## src/rtl/unidade_mult_div_pkg.sv

```systemverilog
// Shared opcodes and FSM encodings for the iterative multiply/divide unit.
package unidade_mult_div_pkg;

    typedef enum logic [1:0] {
        MUL_L = 2'b00,
        MUL_H = 2'b01,
        DIV_Q = 2'b10,
        DIV_R = 2'b11
    } operacao_t;

    typedef enum logic [1:0] {
        OCIOSO  = 2'b00,
        CALCULA = 2'b01,
        CONCLUI = 2'b10
    } estado_t;

    function automatic logic eh_divisao(input operacao_t op);
        return op[1];
    endfunction

endpackage

```

## src/rtl/unidade_mult_div_if.sv

```systemverilog
// Request/response bundle between the issue logic / register bank and the mult/div unit.
interface unidade_mult_div_if #(
    parameter int bits_palavra  = 32,
    parameter int end_registros = 4
);
    logic                     inicia;
    logic [1:0]               operacao;
    logic [bits_palavra-1:0]  A;
    logic [bits_palavra-1:0]  B;
    logic [end_registros-1:0] end_destino_in;
    logic [bits_palavra-1:0]  resultado;
    logic [end_registros-1:0] end_destino;
    logic                     Habilita;
    logic                     ocupado;
    logic                     div_zero;

    modport master (
        output inicia, operacao, A, B, end_destino_in,
        input  resultado, end_destino, Habilita, ocupado, div_zero
    );

    modport slave (
        input  inicia, operacao, A, B, end_destino_in,
        output resultado, end_destino, Habilita, ocupado, div_zero
    );
endinterface

```

## src/rtl/unidade_mult_div_passo.sv

```systemverilog
// One iteration of shift-add multiply or restoring divide on a shared 2W-bit accumulator.
module passo_mult_div #(
    parameter int bits_palavra = 32
) (
    input  logic                      eh_div,
    input  logic [2*bits_palavra-1:0] acc,
    input  logic [bits_palavra-1:0]   operando,
    output logic [2*bits_palavra-1:0] acc_prox
);
    localparam int W = bits_palavra;

    logic [W:0]   soma;
    logic [W:0]   resto_desl;
    logic         cabe;
    logic [W-1:0] resto_novo;

    // MUL: acc = {partial product, remaining multiplier}; DIV: acc = {remainder, dividend/quotient}.
    // The trial result is below the divisor when it fits, so a W-bit subtract is enough.
    always_comb begin
        soma       = {1'b0, acc[2*W-1:W]} + (acc[0] ? {1'b0, operando} : {(W+1){1'b0}});
        resto_desl = acc[2*W-1:W-1];
        cabe       = resto_desl >= {1'b0, operando};
        resto_novo = cabe ? (resto_desl[W-1:0] - operando) : resto_desl[W-1:0];
        if (eh_div)
            acc_prox = {resto_novo, acc[W-2:0], cabe};
        else
            acc_prox = {soma, acc[W-1:1]};
    end
endmodule

```

## src/rtl/unidade_mult_div.sv

```systemverilog
// Fixed-latency unsigned multiply/divide unit: latches operands, iterates once per cycle,
// then pulses the register bank write enable for one cycle.
module unidade_mult_div
    import unidade_mult_div_pkg::*;
#(
    parameter int bits_palavra  = 32,
    parameter int end_registros = 4
) (
    input  logic clock,
    input  logic reset,
    unidade_mult_div_if.slave bus
);
    localparam int W  = bits_palavra;
    localparam int CW = $clog2(W) + 1;
    localparam logic [CW-1:0] ULTIMO = CW'(W);

    estado_t                  estado, estado_prox;
    logic [CW-1:0]            contador;
    logic [2*W-1:0]           acc, acc_prox;
    logic [W-1:0]             a_reg, b_reg;
    operacao_t                op_reg;
    logic [end_registros-1:0] dest_reg;
    logic                     aceita, ultimo, div_op;

    assign ultimo = contador == ULTIMO;
    assign div_op = eh_divisao(op_reg);

    always_ff @(posedge clock or posedge reset) begin
        if (reset) estado <= OCIOSO;
        else       estado <= estado_prox;
    end

    // A new request is also taken on the edge leaving CONCLUI so back-to-back ops run every W+2 cycles.
    always_comb begin
        estado_prox = estado;
        aceita      = 1'b0;
        case (estado)
            OCIOSO: if (bus.inicia) begin
                aceita      = 1'b1;
                estado_prox = CALCULA;
            end
            CALCULA: if (ultimo) estado_prox = CONCLUI;
            CONCLUI: begin
                if (bus.inicia) begin
                    aceita      = 1'b1;
                    estado_prox = CALCULA;
                end else begin
                    estado_prox = OCIOSO;
                end
            end
            default: estado_prox = OCIOSO;
        endcase
    end

    passo_mult_div #(.bits_palavra(W)) u_passo (
        .eh_div   (div_op),
        .acc      (acc),
        .operando (div_op ? b_reg : a_reg),
        .acc_prox (acc_prox)
    );

    // Counter runs 0..W-1 doing iterations; the extra count registers the selected result.
    always_ff @(posedge clock or posedge reset) begin
        if (reset) begin
            contador        <= '0;
            acc             <= '0;
            a_reg           <= '0;
            b_reg           <= '0;
            op_reg          <= MUL_L;
            dest_reg        <= '0;
            bus.resultado   <= '0;
            bus.end_destino <= '0;
            bus.div_zero    <= 1'b0;
        end else if (aceita) begin
            contador <= '0;
            a_reg    <= bus.A;
            b_reg    <= bus.B;
            op_reg   <= operacao_t'(bus.operacao);
            dest_reg <= bus.end_destino_in;
            acc      <= {{W{1'b0}}, bus.operacao[1] ? bus.A : bus.B};
        end else if (estado == CALCULA) begin
            if (!ultimo) begin
                acc      <= acc_prox;
                contador <= contador + 1'b1;
            end else begin
                bus.resultado   <= op_reg[0] ? acc[2*W-1:W] : acc[W-1:0];
                bus.end_destino <= dest_reg;
                bus.div_zero    <= div_op && (b_reg == '0);
            end
        end
    end

    assign bus.Habilita = estado == CONCLUI;
    assign bus.ocupado  = estado != OCIOSO;
endmodule
```

## src/flat_wrapper.sv

```systemverilog
// flat-port wrapper written by rule: the top's interface ports become plain ports
module unidade_mult_div_flat import unidade_mult_div_pkg::*;
#(
    parameter int bits_palavra  = 32,
    parameter int end_registros = 4
)
  (clock, reset, bus_inicia, bus_operacao, bus_A, bus_B, bus_end_destino_in, bus_resultado, bus_end_destino, bus_Habilita, bus_ocupado, bus_div_zero);
  unidade_mult_div_if #(.bits_palavra(bits_palavra), .end_registros(end_registros)) bus_i ();
  input  logic clock;
  input  logic reset;
  input wire logic [$bits(bus_i.inicia)-1:0] bus_inicia;
  input wire logic [$bits(bus_i.operacao)-1:0] bus_operacao;
  input wire logic [$bits(bus_i.A)-1:0] bus_A;
  input wire logic [$bits(bus_i.B)-1:0] bus_B;
  input wire logic [$bits(bus_i.end_destino_in)-1:0] bus_end_destino_in;
  output wire logic [$bits(bus_i.resultado)-1:0] bus_resultado;
  output wire logic [$bits(bus_i.end_destino)-1:0] bus_end_destino;
  output wire logic [$bits(bus_i.Habilita)-1:0] bus_Habilita;
  output wire logic [$bits(bus_i.ocupado)-1:0] bus_ocupado;
  output wire logic [$bits(bus_i.div_zero)-1:0] bus_div_zero;
  assign bus_i.inicia = bus_inicia;
  assign bus_i.operacao = bus_operacao;
  assign bus_i.A = bus_A;
  assign bus_i.B = bus_B;
  assign bus_i.end_destino_in = bus_end_destino_in;
  assign bus_resultado = bus_i.resultado;
  assign bus_end_destino = bus_i.end_destino;
  assign bus_Habilita = bus_i.Habilita;
  assign bus_ocupado = bus_i.ocupado;
  assign bus_div_zero = bus_i.div_zero;
  unidade_mult_div #(.bits_palavra(bits_palavra), .end_registros(end_registros)) u_core (.clock(clock), .reset(reset), .bus(bus_i));
endmodule
```

## config.mk

```make
export PLATFORM = asap7
export DESIGN_NAME = unidade_mult_div_flat
export DESIGN_NICKNAME = d
export VERILOG_FILES = /design/src/rtl/unidade_mult_div_pkg.sv /design/src/rtl/unidade_mult_div_if.sv /design/src/rtl/unidade_mult_div_passo.sv /design/src/rtl/unidade_mult_div.sv /design/src/flat_wrapper.sv
export SDC_FILE = /design/constraint.sdc
export NUM_CORES = 1
export LEC_CHECK = 0
export BUFFER_PORTS_ARGS = -buffer_cell BUFx3_ASAP7_75t_R
export CORE_AREA = 3 3 25.4 25.6
export CORNER = BC
export CTS_BUF_LIST = BUFx4_ASAP7_75t_R BUFx8_ASAP7_75t_R
export DETAILED_ROUTE_END_ITERATION = 16
export DIE_AREA = 0 0 28.4 28.6
export GPL_ROUTABILITY_DRIVEN = 0
export MAX_ROUTING_LAYER = M5
export PLACE_DENSITY = 0.7
export SLEW_MARGIN = 40
export SYNTH_ARGS = -nofsm -noshare
export SYNTH_HDL_FRONTEND = slang
export SYNTH_SLANG_ARGS = --single-unit
```

## constraint.sdc

```tcl
# times in ps, capacitances in fF
create_clock -name clock -period 650 [get_ports clock]
set_input_delay 130 -clock clock [delete_from_list [all_inputs] [get_ports clock]]
set_output_delay 130 -clock clock [all_outputs]
set_load 5 [all_outputs]
```

==> summary.md, run 1 <==
| Metric | Value |
|---|---|
| DRT iter0 DRCs | 503 |
| Share of cells above drive strength 1 | 45.5% |
| Yosys cell types | 47 |
| Critical Path Stages | 12 |
| Flops & latches, synth | 179 |
| R2r worst-path depth | 12 |
| Leading area contributor after synthesis | DFFASRHQNx1 |
| Core ar. | 495 um^2 |
| Placed Cells | 2074 |
| Reg area | 67.9 um^2 |
| CTS tree | done |
| Final setup viols | 0 |
| Multi-input logic area | 138 um^2 |
| Setup crit start kind | flip-flop |
| Crit path buf inv count | 2 |
| # diodes | 0 |
| Top-area cell type share of the netlist area | 30.6% |
| Hold_buf cts | 0 |
| Cell breakdown of the critical path | BUFx3, NAND2x1, OA21x2, XNOR2x2, OR4x1, AO221x1, OA211x2, OR3x1, OA21x2, INVx1, OA211x2, AO221x1 |
| Worst path required time | 688 ps |
| Mapped cell area | 222 um^2 |
| Min-Delay Path Class | flip-flop to flip-flop |
| Synth async-reset ratio | 100% |
| Post-DP HPWL | 4480 um |
| Worst Clk Skew | 4.89 ps |
| YS warnings | 1 |
| Initial Util | 44.8% |
| Max clock buf depth | 2 |
| Fin nets | 2009 |
| DIE AREA | 812 um^2 |
| Total CTS buffers | 17 |
| CTS resizes | 0 |
| Slowest stage delay, CP | 64 ps |
| All-Layer GR Usage | 11.1% |
| Max frequency | 2030 MHz |
| Vias | 17143 |
| Later-pin clock latency in the skew report | 53 ps |
| Clk root buf | BUFx8 |
| Final wirelength | 5960 um |
| Outcome | finished clean |
| Most frequent cells after synthesis | OA21x2 (219), NAND2x1 (187), DFFASRHQNx1 (179) |
| Rows | 82 |
| Clk slew on worst S/H paths | 15 ps |
| Final period util | 75.9% |
| Largest Register | u_core.acc |
| Crit-path slowest cell | DFFASRHQNx1 |
| Dominant synthesized flop cell | DFFASRHQNx1 |
| Min Tclk post-route | 494 ps |
| Grt total ovfl | 0 |
| Final Hold Fails | 0 |
| Share of the yosys chip area belonging to registers | 30.6% |
| Pin slew with the least headroom to its limit | 180 ps |
| # IOs | 112 |
| RSZ-0062 raised after global routing | false |
| Max reg flops | 64 |
| Hold depth | 2 |
| Delay-heaviest family, CP | compound AO/OA/AOI/OAI gates |
| Top cells by area, synth | DFFASRHQNx1 (31%), OA21x2 (10%), NAND2x1 (7.4%) |
| Routed Antenna Nets | 0 |
| # Post-CTS Setup Buffers | 0 |
| CP max FO | 36 |
| Top-count cell post-synth | OA21x2 |
| Fill count | 2530 |
| Area grow syn2layout | 9.58% |
| First-pass GRT wire length | 8760 um |
| H-tree levels | 4 |
| Vias in the first global route | 14601 |
| Avg Cell Area, Syn | 0.129 um^2 |
| Max-slew violations | 0 |
| Via/cell ratio | 8.12 |
| Clk sink count | 179 |
| Router iterations before antenna repair | 4 |
| Setup crit end kind | flip-flop |
| Crit path DAT | 532 ps |
| Wire length per cell | 2.82 um |
| Pin count of the biggest net entering global routing | 105 |
| Final Non-Filler Cells | 2111 |
| Mapped Cells | 1719 |
| IO buf count | 111 |
| # DRC | 0 |
| Max_slew headroom | 43.7% |
| Max Cap Viol | 0 |
| Final setup TNS | 0 ps |
| Die height | 28.6 um |
| Die Span X | 28.4 um |
| Crit Path Category | flip-flop to flip-flop |
layout by cell type (no fill, tap or decap), drive strengths merged, types with 41 or more instances in the layout:
cell type  netlist  final
AO21           107    107
OR2            118    118
AND2            69     69
NAND2          190    190
DFFASRHQN      179    179
INV            149    159
OA211          116    116
MAJ             41     41
TIEHI            1    179
XNOR2          102    102
NOR2            60     60
BUF            115    151
OA21           219    219
kinds of logic after synthesis:
family	share of synthesized area, %
AO/OA/AOI/OAI	28.4
buffers and inverters	7.39
adder cells (fa/ha/maj)	2.61
flip-flops	30.6
XOR/XNOR	9.07
AND/OR/NAND/NOR	21.9
other	0.0197
metal layers:
layer	up-vias	wire length, um	global-route usage, %
M7	-	0	-
M6	0	0	-
M5	0	176	2.12
M4	127	837	3.09
M3	1274	2760	16.2
M2	9596	2190	20.4
M1	6146	-	-
worst paths after layout:
check | slack (ps) | to | startpoint
worst max-delay path | 156 | u_core.acc[54]$_DFFE_PP0P_ | u_core.op_reg[1]$_DFFE_PP0P_
worst max register to register | 156 | u_core.acc[54]$_DFFE_PP0P_ | u_core.op_reg[1]$_DFFE_PP0P_
max in group asynchronous | 455 | u_core.bus.resultado[25]$_DFFE_PP0P_ | reset
worst min-delay path | 48 | u_core.bus.end_destino[0]$_DFFE_PP0P_ | u_core.dest_reg[0]$_DFFE_PP0P_
worst min register to register | 48 | u_core.bus.end_destino[0]$_DFFE_PP0P_ | u_core.dest_reg[0]$_DFFE_PP0P_
min in group asynchronous | 84 | u_core.acc[4]$_DFFE_PP0P_ | reset
cell type report:
type / count / area share [%]
clock buffer: 18 / 1.26
clock inverter: 14 / 0.845
inverter: 149 / 2.70
multi-input combinational: 1275 / 56.6
sequential: 179 / 27.9
tap: 164 / 1.97
tie: 179 / 3.22
timing repair buffer: 133 / 5.48
tightest hold or removal path, delay by kind of cell (launching register included):
| kind | cells | cell delay (ps) |
|---|---|---|
| compound gates | 1 | 12 |
| flops | 1 | 45 |
| simple gates | 1 | 7 |
through the flow:
step                util, %  setup WS (ps)  area (um^2)  hold WS (ps)
global placement       47.7            169          236          47.4
floorplan                 -            183          230          45.8
CTS                    48.8            159          242          48.2
finish                 49.1            156          243          47.7
detailed placement     47.8            162          237          47.7
global route           49.1            144          243          49.2
Power of run 1 is not shown: default switching activity piles up to over one toggle a cycle in this logic, so the estimate is an artifact.
==> run 2, diff against run 1 <==
PLACE_DENSITY = 0.72   (was 0.7)
clock period = 408 ps   (was 650 ps; I/O delays follow)
==> run 2 against run 1 <==
Against the previous run: critical path type unchanged; clock skew grew 6.3 ps; utilization grew 0.74 points; clock-buffer cell count is the same; cell count grew 2.0%; design area grew 1.5%; worst hold slack lost 12 ps; via count grew 0.19%; first-iteration DRC count shrank 15%; non-clock buffer count grew 42; largest cell class unchanged; sequential cell count is the same.
==> summary.md, run 2 (synthesis results as in run 1) <==
| Metric | Value |
|---|---|
| Wire length per cell | 2.74 um (-2.9%) |
| Final setup margin | 6.13 ps (-150 ps) |
| Crit Path Category | flip-flop to flip-flop |
| # diodes | 0 (unchanged) |
| DIE AREA | 812 um^2 (unchanged) |
| Max frequency | 2490 MHz (+23%) |
| Final setup viols | 0 (unchanged) |
| Initial Util | 44.8% (unchanged) |
| Outcome | finished clean |
| All-Layer GR Usage | 11.0% (-0.13 points) |
| Die Span X | 28.4 um (unchanged) |
| Worst path required time | 451 ps (-236 ps) |
| Util after Layout | 49.9% (+0.74 points) |
| Worst Clk Skew | 11.2 ps (+6.30 ps) |
| Placed Cells | 2111 (+1.8%) |
| Hold endpoint | u_core.a_reg[26]$_DFFE_PP0P_ |
| H-tree levels | 4 (unchanged) |
| Final wirelength | 5900 um (-0.99%) |
| M4 wire length | 685 um (-18%) |
| Hold_buf cts | 0 (unchanged) |
| Via/cell ratio | 7.98 (-1.8%) |
| Clk slew on worst S/H paths | 16 ps (about the same) |
| DP Worst Slack | 6.41 ps (-156 ps) |
| R2R setup slack | 6 ps (-150 ps) |
| WL M2 | 2130 um (-2.8%) |
| Min-Delay Path Class | primary input to flip-flop |
| Commonest cells after routing, fill and taps aside | OA21x2 (219), NAND2x1 (186), DFFASRHQNx1 (179), TIEHIx1 (179), BUFx3 (153) |
| Crit path DAT | 445 ps (-86 ps) |
| Routed Antenna Nets | 0 (unchanged) |
| First-pass GRT wire length | 8680 um (-0.88%) |
| Vias in the first global route | 14905 (+2.1%) |
| DRT iter0 DRCs | 430 (-15%) |
| Later-pin clock latency in the skew report | 60 ps (+7 ps) |
| Final Hold Fails | 0 (unchanged) |
| Clk root buf | BUFx8 |
| Max clock buf depth | 2 (unchanged) |
| Most common cell after layout, fill and taps aside | OA21x2 |
| Fin nets | 2051 (+2.1%) |
| Setup crit end kind | flip-flop |
| Clk sink count | 179 (unchanged) |
| Final Non-Filler Cells | 2153 (+2.0%) |
| Router iterations before antenna repair | 4 (unchanged) |
| Post-DP HPWL | 4600 um (+2.7%) |
| Max Cap Viol | 0 (unchanged) |
| Fill count | 2525 (-0.20%) |
| Grt total ovfl | 0 (unchanged) |
| IO buf count | 111 (unchanged) |
| Max reg flops | 64 (unchanged) |
| R2r worst-path depth | 16 (+4) |
| Hold Crit Start | bus_A[26] |
| # IOs | 112 (unchanged) |
| Vias | 17176 (+0.19%) |
| Total CTS buffers | 17 (unchanged) |
| Share of cells above drive strength 1 | 46.7% (+1.2 points) |
| Min Tclk post-route | 402 ps (-91.8 ps) |
| Setup crit start kind | flip-flop |
| Max-slew violations | 0 (unchanged) |
| Worst flop-to-flop path endpoint | u_core.acc[58]$_DFFE_PP0P_ |
| Area grow syn2layout | 11.2% |
| Reg2reg start | u_core.op_reg[1]$_DFFE_PP0P_ |
| # DRC | 0 (unchanged) |
| Largest Register | u_core.acc |
| Pin slew with the least headroom to its limit | 169 ps (-11.0 ps) |
| CP max FO | 18 (-50%) |
| Core ar. | 495 um^2 (unchanged) |
| Final period util | 98.5% (+23 points) |
| Pin count of the biggest net entering global routing | 66 (-37%) |
| DR WL M3 | 2920 um (+5.8%) |
| Rows | 82 (unchanged) |
| CTS tree | done |
| Max_slew headroom | 47.1% (+3.5 points) |
| Hold depth | 2 (unchanged) |
| Die height | 28.6 um (unchanged) |
-- run 2: cell count changes in the layout (fill, tap and decap cells not counted), moves of 2 or more --
cell and delta:
BUFx6f +6, CKINVDCx5p33 -3, INVx2 -5, INVx5 +5, BUFx16f -3, BUFx10 +2
BUFx3 +35, CKINVDCx6p67 +2
-- run 2: layout make-up --
class                           count  area [um^2]  share of cell area, %
Clock inverter                     14         2.06                  0.833
Clock buffer                       18         3.15                   1.28
Inverter                          149         6.59                   2.67
Multi-Input combinational cell   1275          138                   55.8
Tap cell                          164         4.78                   1.94
Tie cell                          179         7.83                   3.17
Sequential cell                   179         67.9                   27.5
Timing Repair Buffer              175         16.9                   6.84
-- run 2: critical path: stages (launching register included) --
cell and delay, ps:
DFFASRHQNx1 52, BUFx6f 22, BUFx12f 19, BUFx3 28, NAND2x1 16, OA21x2 21
XNOR2x1 12, OR4x1 30, OR4x1 25, OR4x1 27, AND3x1 13, OA21x2 22
BUFx6f 21, BUFx6f 19, NAND2x1 7, OA211x2 21, AO221x1 15
-- run 2: how the worst max path moves through the flow --
stage                                       endpoint  cells after the start                    startpoint  slack (ps)
after detailed placement  u_core.acc[58]$_DFFE_PP0P_                     14  u_core.op_reg[1]$_DFFE_PP0P_           6
final                     u_core.acc[58]$_DFFE_PP0P_                     16  u_core.op_reg[1]$_DFFE_PP0P_           6
after CTS                 u_core.acc[58]$_DFFE_PP0P_                     14  u_core.op_reg[1]$_DFFE_PP0P_           2
after global placement    u_core.acc[60]$_DFFE_PP0P_                     14  u_core.op_reg[1]$_DFFE_PP0P_          11
after global routing      u_core.acc[34]$_DFFE_PP0P_                     14  u_core.op_reg[1]$_DFFE_PP0P_        -0.4
after floorplan           u_core.acc[51]$_DFFE_PP0P_                     17  u_core.op_reg[1]$_DFFE_PP0P_          30
-- run 2: routing by layer --
metal | vias up | global-route usage (%) | share of wire, %
M1 | 6227 | - | -
M2 | 9682 | 19.2 | 36
M3 | 1132 | 17.4 | 49
M4 | 135 | 2.41 | 12
M5 | 0 | 1.98 | 2.9
M6 | 0 | - | 0
M7 | - | - | 0
-- run 2: stage by stage --
step                hold slack (ps)  TNS, ps  area, um^2
floorplan                      45.8        0         230
global placement               47.4        0         240
detailed placement             47.3        0         240
CTS                            35.6        0         246
global route                   32.2   -0.655         247
finish                         35.9        0         247
-- run 2: timing repair --
item                       4_1_cts  5_1_grt
hold endpoints to repair         0        0
setup endpoints to repair        0        8
setup buffers                    0        7
resized for setup                0        5
Power of run 2 is left out for the same reason.
==> run 3, diff against run 2 <==
PLACE_DENSITY = 0.66   (was 0.72)
==> run 3 against run 2 <==
Against the previous run: utilization up 0.42 points; clock skew down 6.9 ps; clock-buffer cell count up 1; cell count up 0.70%; highest routed layer unchanged; global-route usage up 0.72 points; critical endpoint is now u_core.acc[34]$_DFFE_PP0P_; fmax down 1.4%; non-clock buffer count up 16; sequential cell count unchanged; via count up 3.4%; largest cell class unchanged; critical path type unchanged; sequential share of layout area down 0.23 points.
==> summary.md, run 3 (synthesis results as in run 1) <==
| Metric | Value |
|---|---|
| Outcome | finished clean |
| M2 usage in global routing | 22.4% (+3.2 points) |
| Later-pin clock latency in the skew report | 52 ps (-8 ps) |
| Final period util | 99.9% (+1.4 points) |
| Clk root buf | BUFx8 |
| Max Cap Viol | 0 (unchanged) |
| Min Tclk post-route | 408 ps (+5.79 ps) |
| Most common cell after layout, fill and taps aside | OA21x2 |
| Setup crit start kind | flip-flop |
| Max frequency | 2450 MHz (-1.4%) |
| Rows | 82 (unchanged) |
| Area grow syn2layout | 12.2% |
| Final setup TNS | 0 ps (unchanged) |
| Grt total ovfl | 0 (unchanged) |
| Share of cells above drive strength 1 | 47.3% (+0.65 points) |
| Via/cell ratio | 8.19 (+2.7%) |
| Clk sink count | 179 (unchanged) |
| Vias in the first global route | 14820 (-0.57%) |
| # diodes | 0 (unchanged) |
| # IOs | 112 (unchanged) |
| Pin count of the biggest net entering global routing | 122 (+85%) |
| Routed Antenna Nets | 0 (unchanged) |
| Wire length per cell | 2.95 um (+7.8%) |
| Largest Register | u_core.acc |
| Final Hold Fails | 0 (unchanged) |
| All-Layer GR Usage | 11.7% (+0.72 points) |
| Max-slew violations | 0 (unchanged) |
| Vias | 17766 (+3.4%) |
| Hold_ws | 34.9 ps (-1.01 ps) |
| Crit Path Category | flip-flop to flip-flop |
| Gr busiest metal | M2 |
| WL M2 | 2420 um (+14%) |
| Pin slew with the least headroom to its limit | 163 ps (-6.63 ps) |
| Worst path required time | 444 ps (-8 ps) |
| DIE AREA | 812 um^2 (unchanged) |
| Commonest cells after routing, fill and taps aside | OA21x2 (219), NAND2x1 (182), DFFASRHQNx1 (179), TIEHIx1 (179), BUFx3 (165) |
| DR WL M3 | 2900 um (-0.65%) |
| Min-Delay Path Class | primary input to asynchronous set/reset pin |
| Die Span X | 28.4 um (unchanged) |
| Crit path DAT | 443 ps (-2 ps) |
| Post-DP HPWL | 4880 um (+6.1%) |
| H-tree levels | 4 (unchanged) |
| CTS tree | done |
| Max reg flops | 64 (unchanged) |
| Fill count | 2566 (+1.6%) |
| Router iterations before antenna repair | 4 (unchanged) |
| Clk slew on worst S/H paths | 15 ps (about the same) |
| M3 GRT Util | 16.5% (-0.92 points) |
| Max_slew headroom | 49.2% (+2.1 points) |
| CP max FO | 23 (+5) |
| First-pass GRT wire length | 9150 um (+5.4%) |
| M4 wire length | 879 um (+28%) |
| Die height | 28.6 um (unchanged) |
| Setup crit end kind | flip-flop |
| Core ar. | 495 um^2 (unchanged) |
| Final wirelength | 6400 um (+8.5%) |
| Worst Clk Skew | 4.30 ps (-6.89 ps) |
| Final Non-Filler Cells | 2168 (+0.70%) |
| Fin nets | 2067 (+0.78%) |
| Max clock buf depth | 2 (unchanged) |
| Initial Util | 44.8% (unchanged) |
| Total CTS buffers | 17 (unchanged) |
| # DRC | 0 (unchanged) |
| Placed Cells | 2106 (-0.24%) |
| IO buf count | 111 (unchanged) |
| Final setup viols | 0 (unchanged) |
| M4 GRT Util | 3.02% (+0.62 points) |
| DRT iter0 DRCs | 434 (+0.93%) |
[run 3: per-layer routing]
metal	part of all wire, %	vias up
M7	0	-
M6	0	0
M5	3.2	0
M4	14	164
M3	45	1417
M2	38	9926
M1	-	6259
[run 3: critical path, cell delays in order, from the launching register on]
cell and delay [ps]:
DFFASRHQNx1 62, BUFx10 29, BUFx12f 18, NAND2x1 11
OA21x2 23, XNOR2x2 32, OR4x1 33, OR4x1 27
OR4x1 28, AND3x1 14, OA21x2 17, BUFx6f 21
OR3x1 25, OA211x2 26, OAI22x1 10
[run 3: worst paths after layout]
path | slack, ps | cells after the start | endpoint | start
hold reg to reg | 47 | 2 | u_core.bus.end_destino[1]$_DFFE_PP0P_ | u_core.dest_reg[1]$_DFFE_PP0P_
max in group asynchronous | 280 | 4 | u_core.bus.resultado[19]$_DFFE_PP0P_ | reset
hold / removal | 35 | 2 | u_core.dest_reg[3]$_DFFE_PP0P_ | reset
setup reg to reg | 0.3 | 14 | u_core.acc[34]$_DFFE_PP0P_ | u_core.op_reg[1]$_DFFE_PP0P_
min in group clock | 42 | 2 | u_core.dest_reg[1]$_DFFE_PP0P_ | bus_end_destino_in[1]
setup / recovery | 0.3 | 14 | u_core.acc[34]$_DFFE_PP0P_ | u_core.op_reg[1]$_DFFE_PP0P_
[run 3: through the flow]
| step | util [%] | worst slack [ps] | area (um^2) |
|---|---|---|---|
| finish | 50.3 | 0.340 | 249 |
| global route | 50.3 | -1.05 | 249 |
| CTS | 49.4 | 3.84 | 245 |
| detailed placement | 48.5 | 3.31 | 240 |
| global placement | 48.4 | 6.46 | 239 |
| floorplan | - | 30.0 | 230 |
[run 3: timing repair]
action | CTS | global route
hold buffers | 0 | 0
endpoints found under the setup margin | 2 | 6
setup buffers | 0 | 24
cloned | 0 | 5
pin swaps | 0 | 14
gates resized for setup | 1 | 20
[run 3: final cells by class]
cell class                 count  area, um^2  area share (%)
multi-input combinational   1275         138            55.4
clock buffer                  19        3.25            1.31
timing repair buffer         191        19.2            7.72
clock inverter                12        1.41           0.568
tap                          164        4.78            1.92
inverter                     149        6.60            2.65
tie                          179        7.83            3.14
sequential                   179        67.9            27.3
Power of run 3 is left out for the same reason.
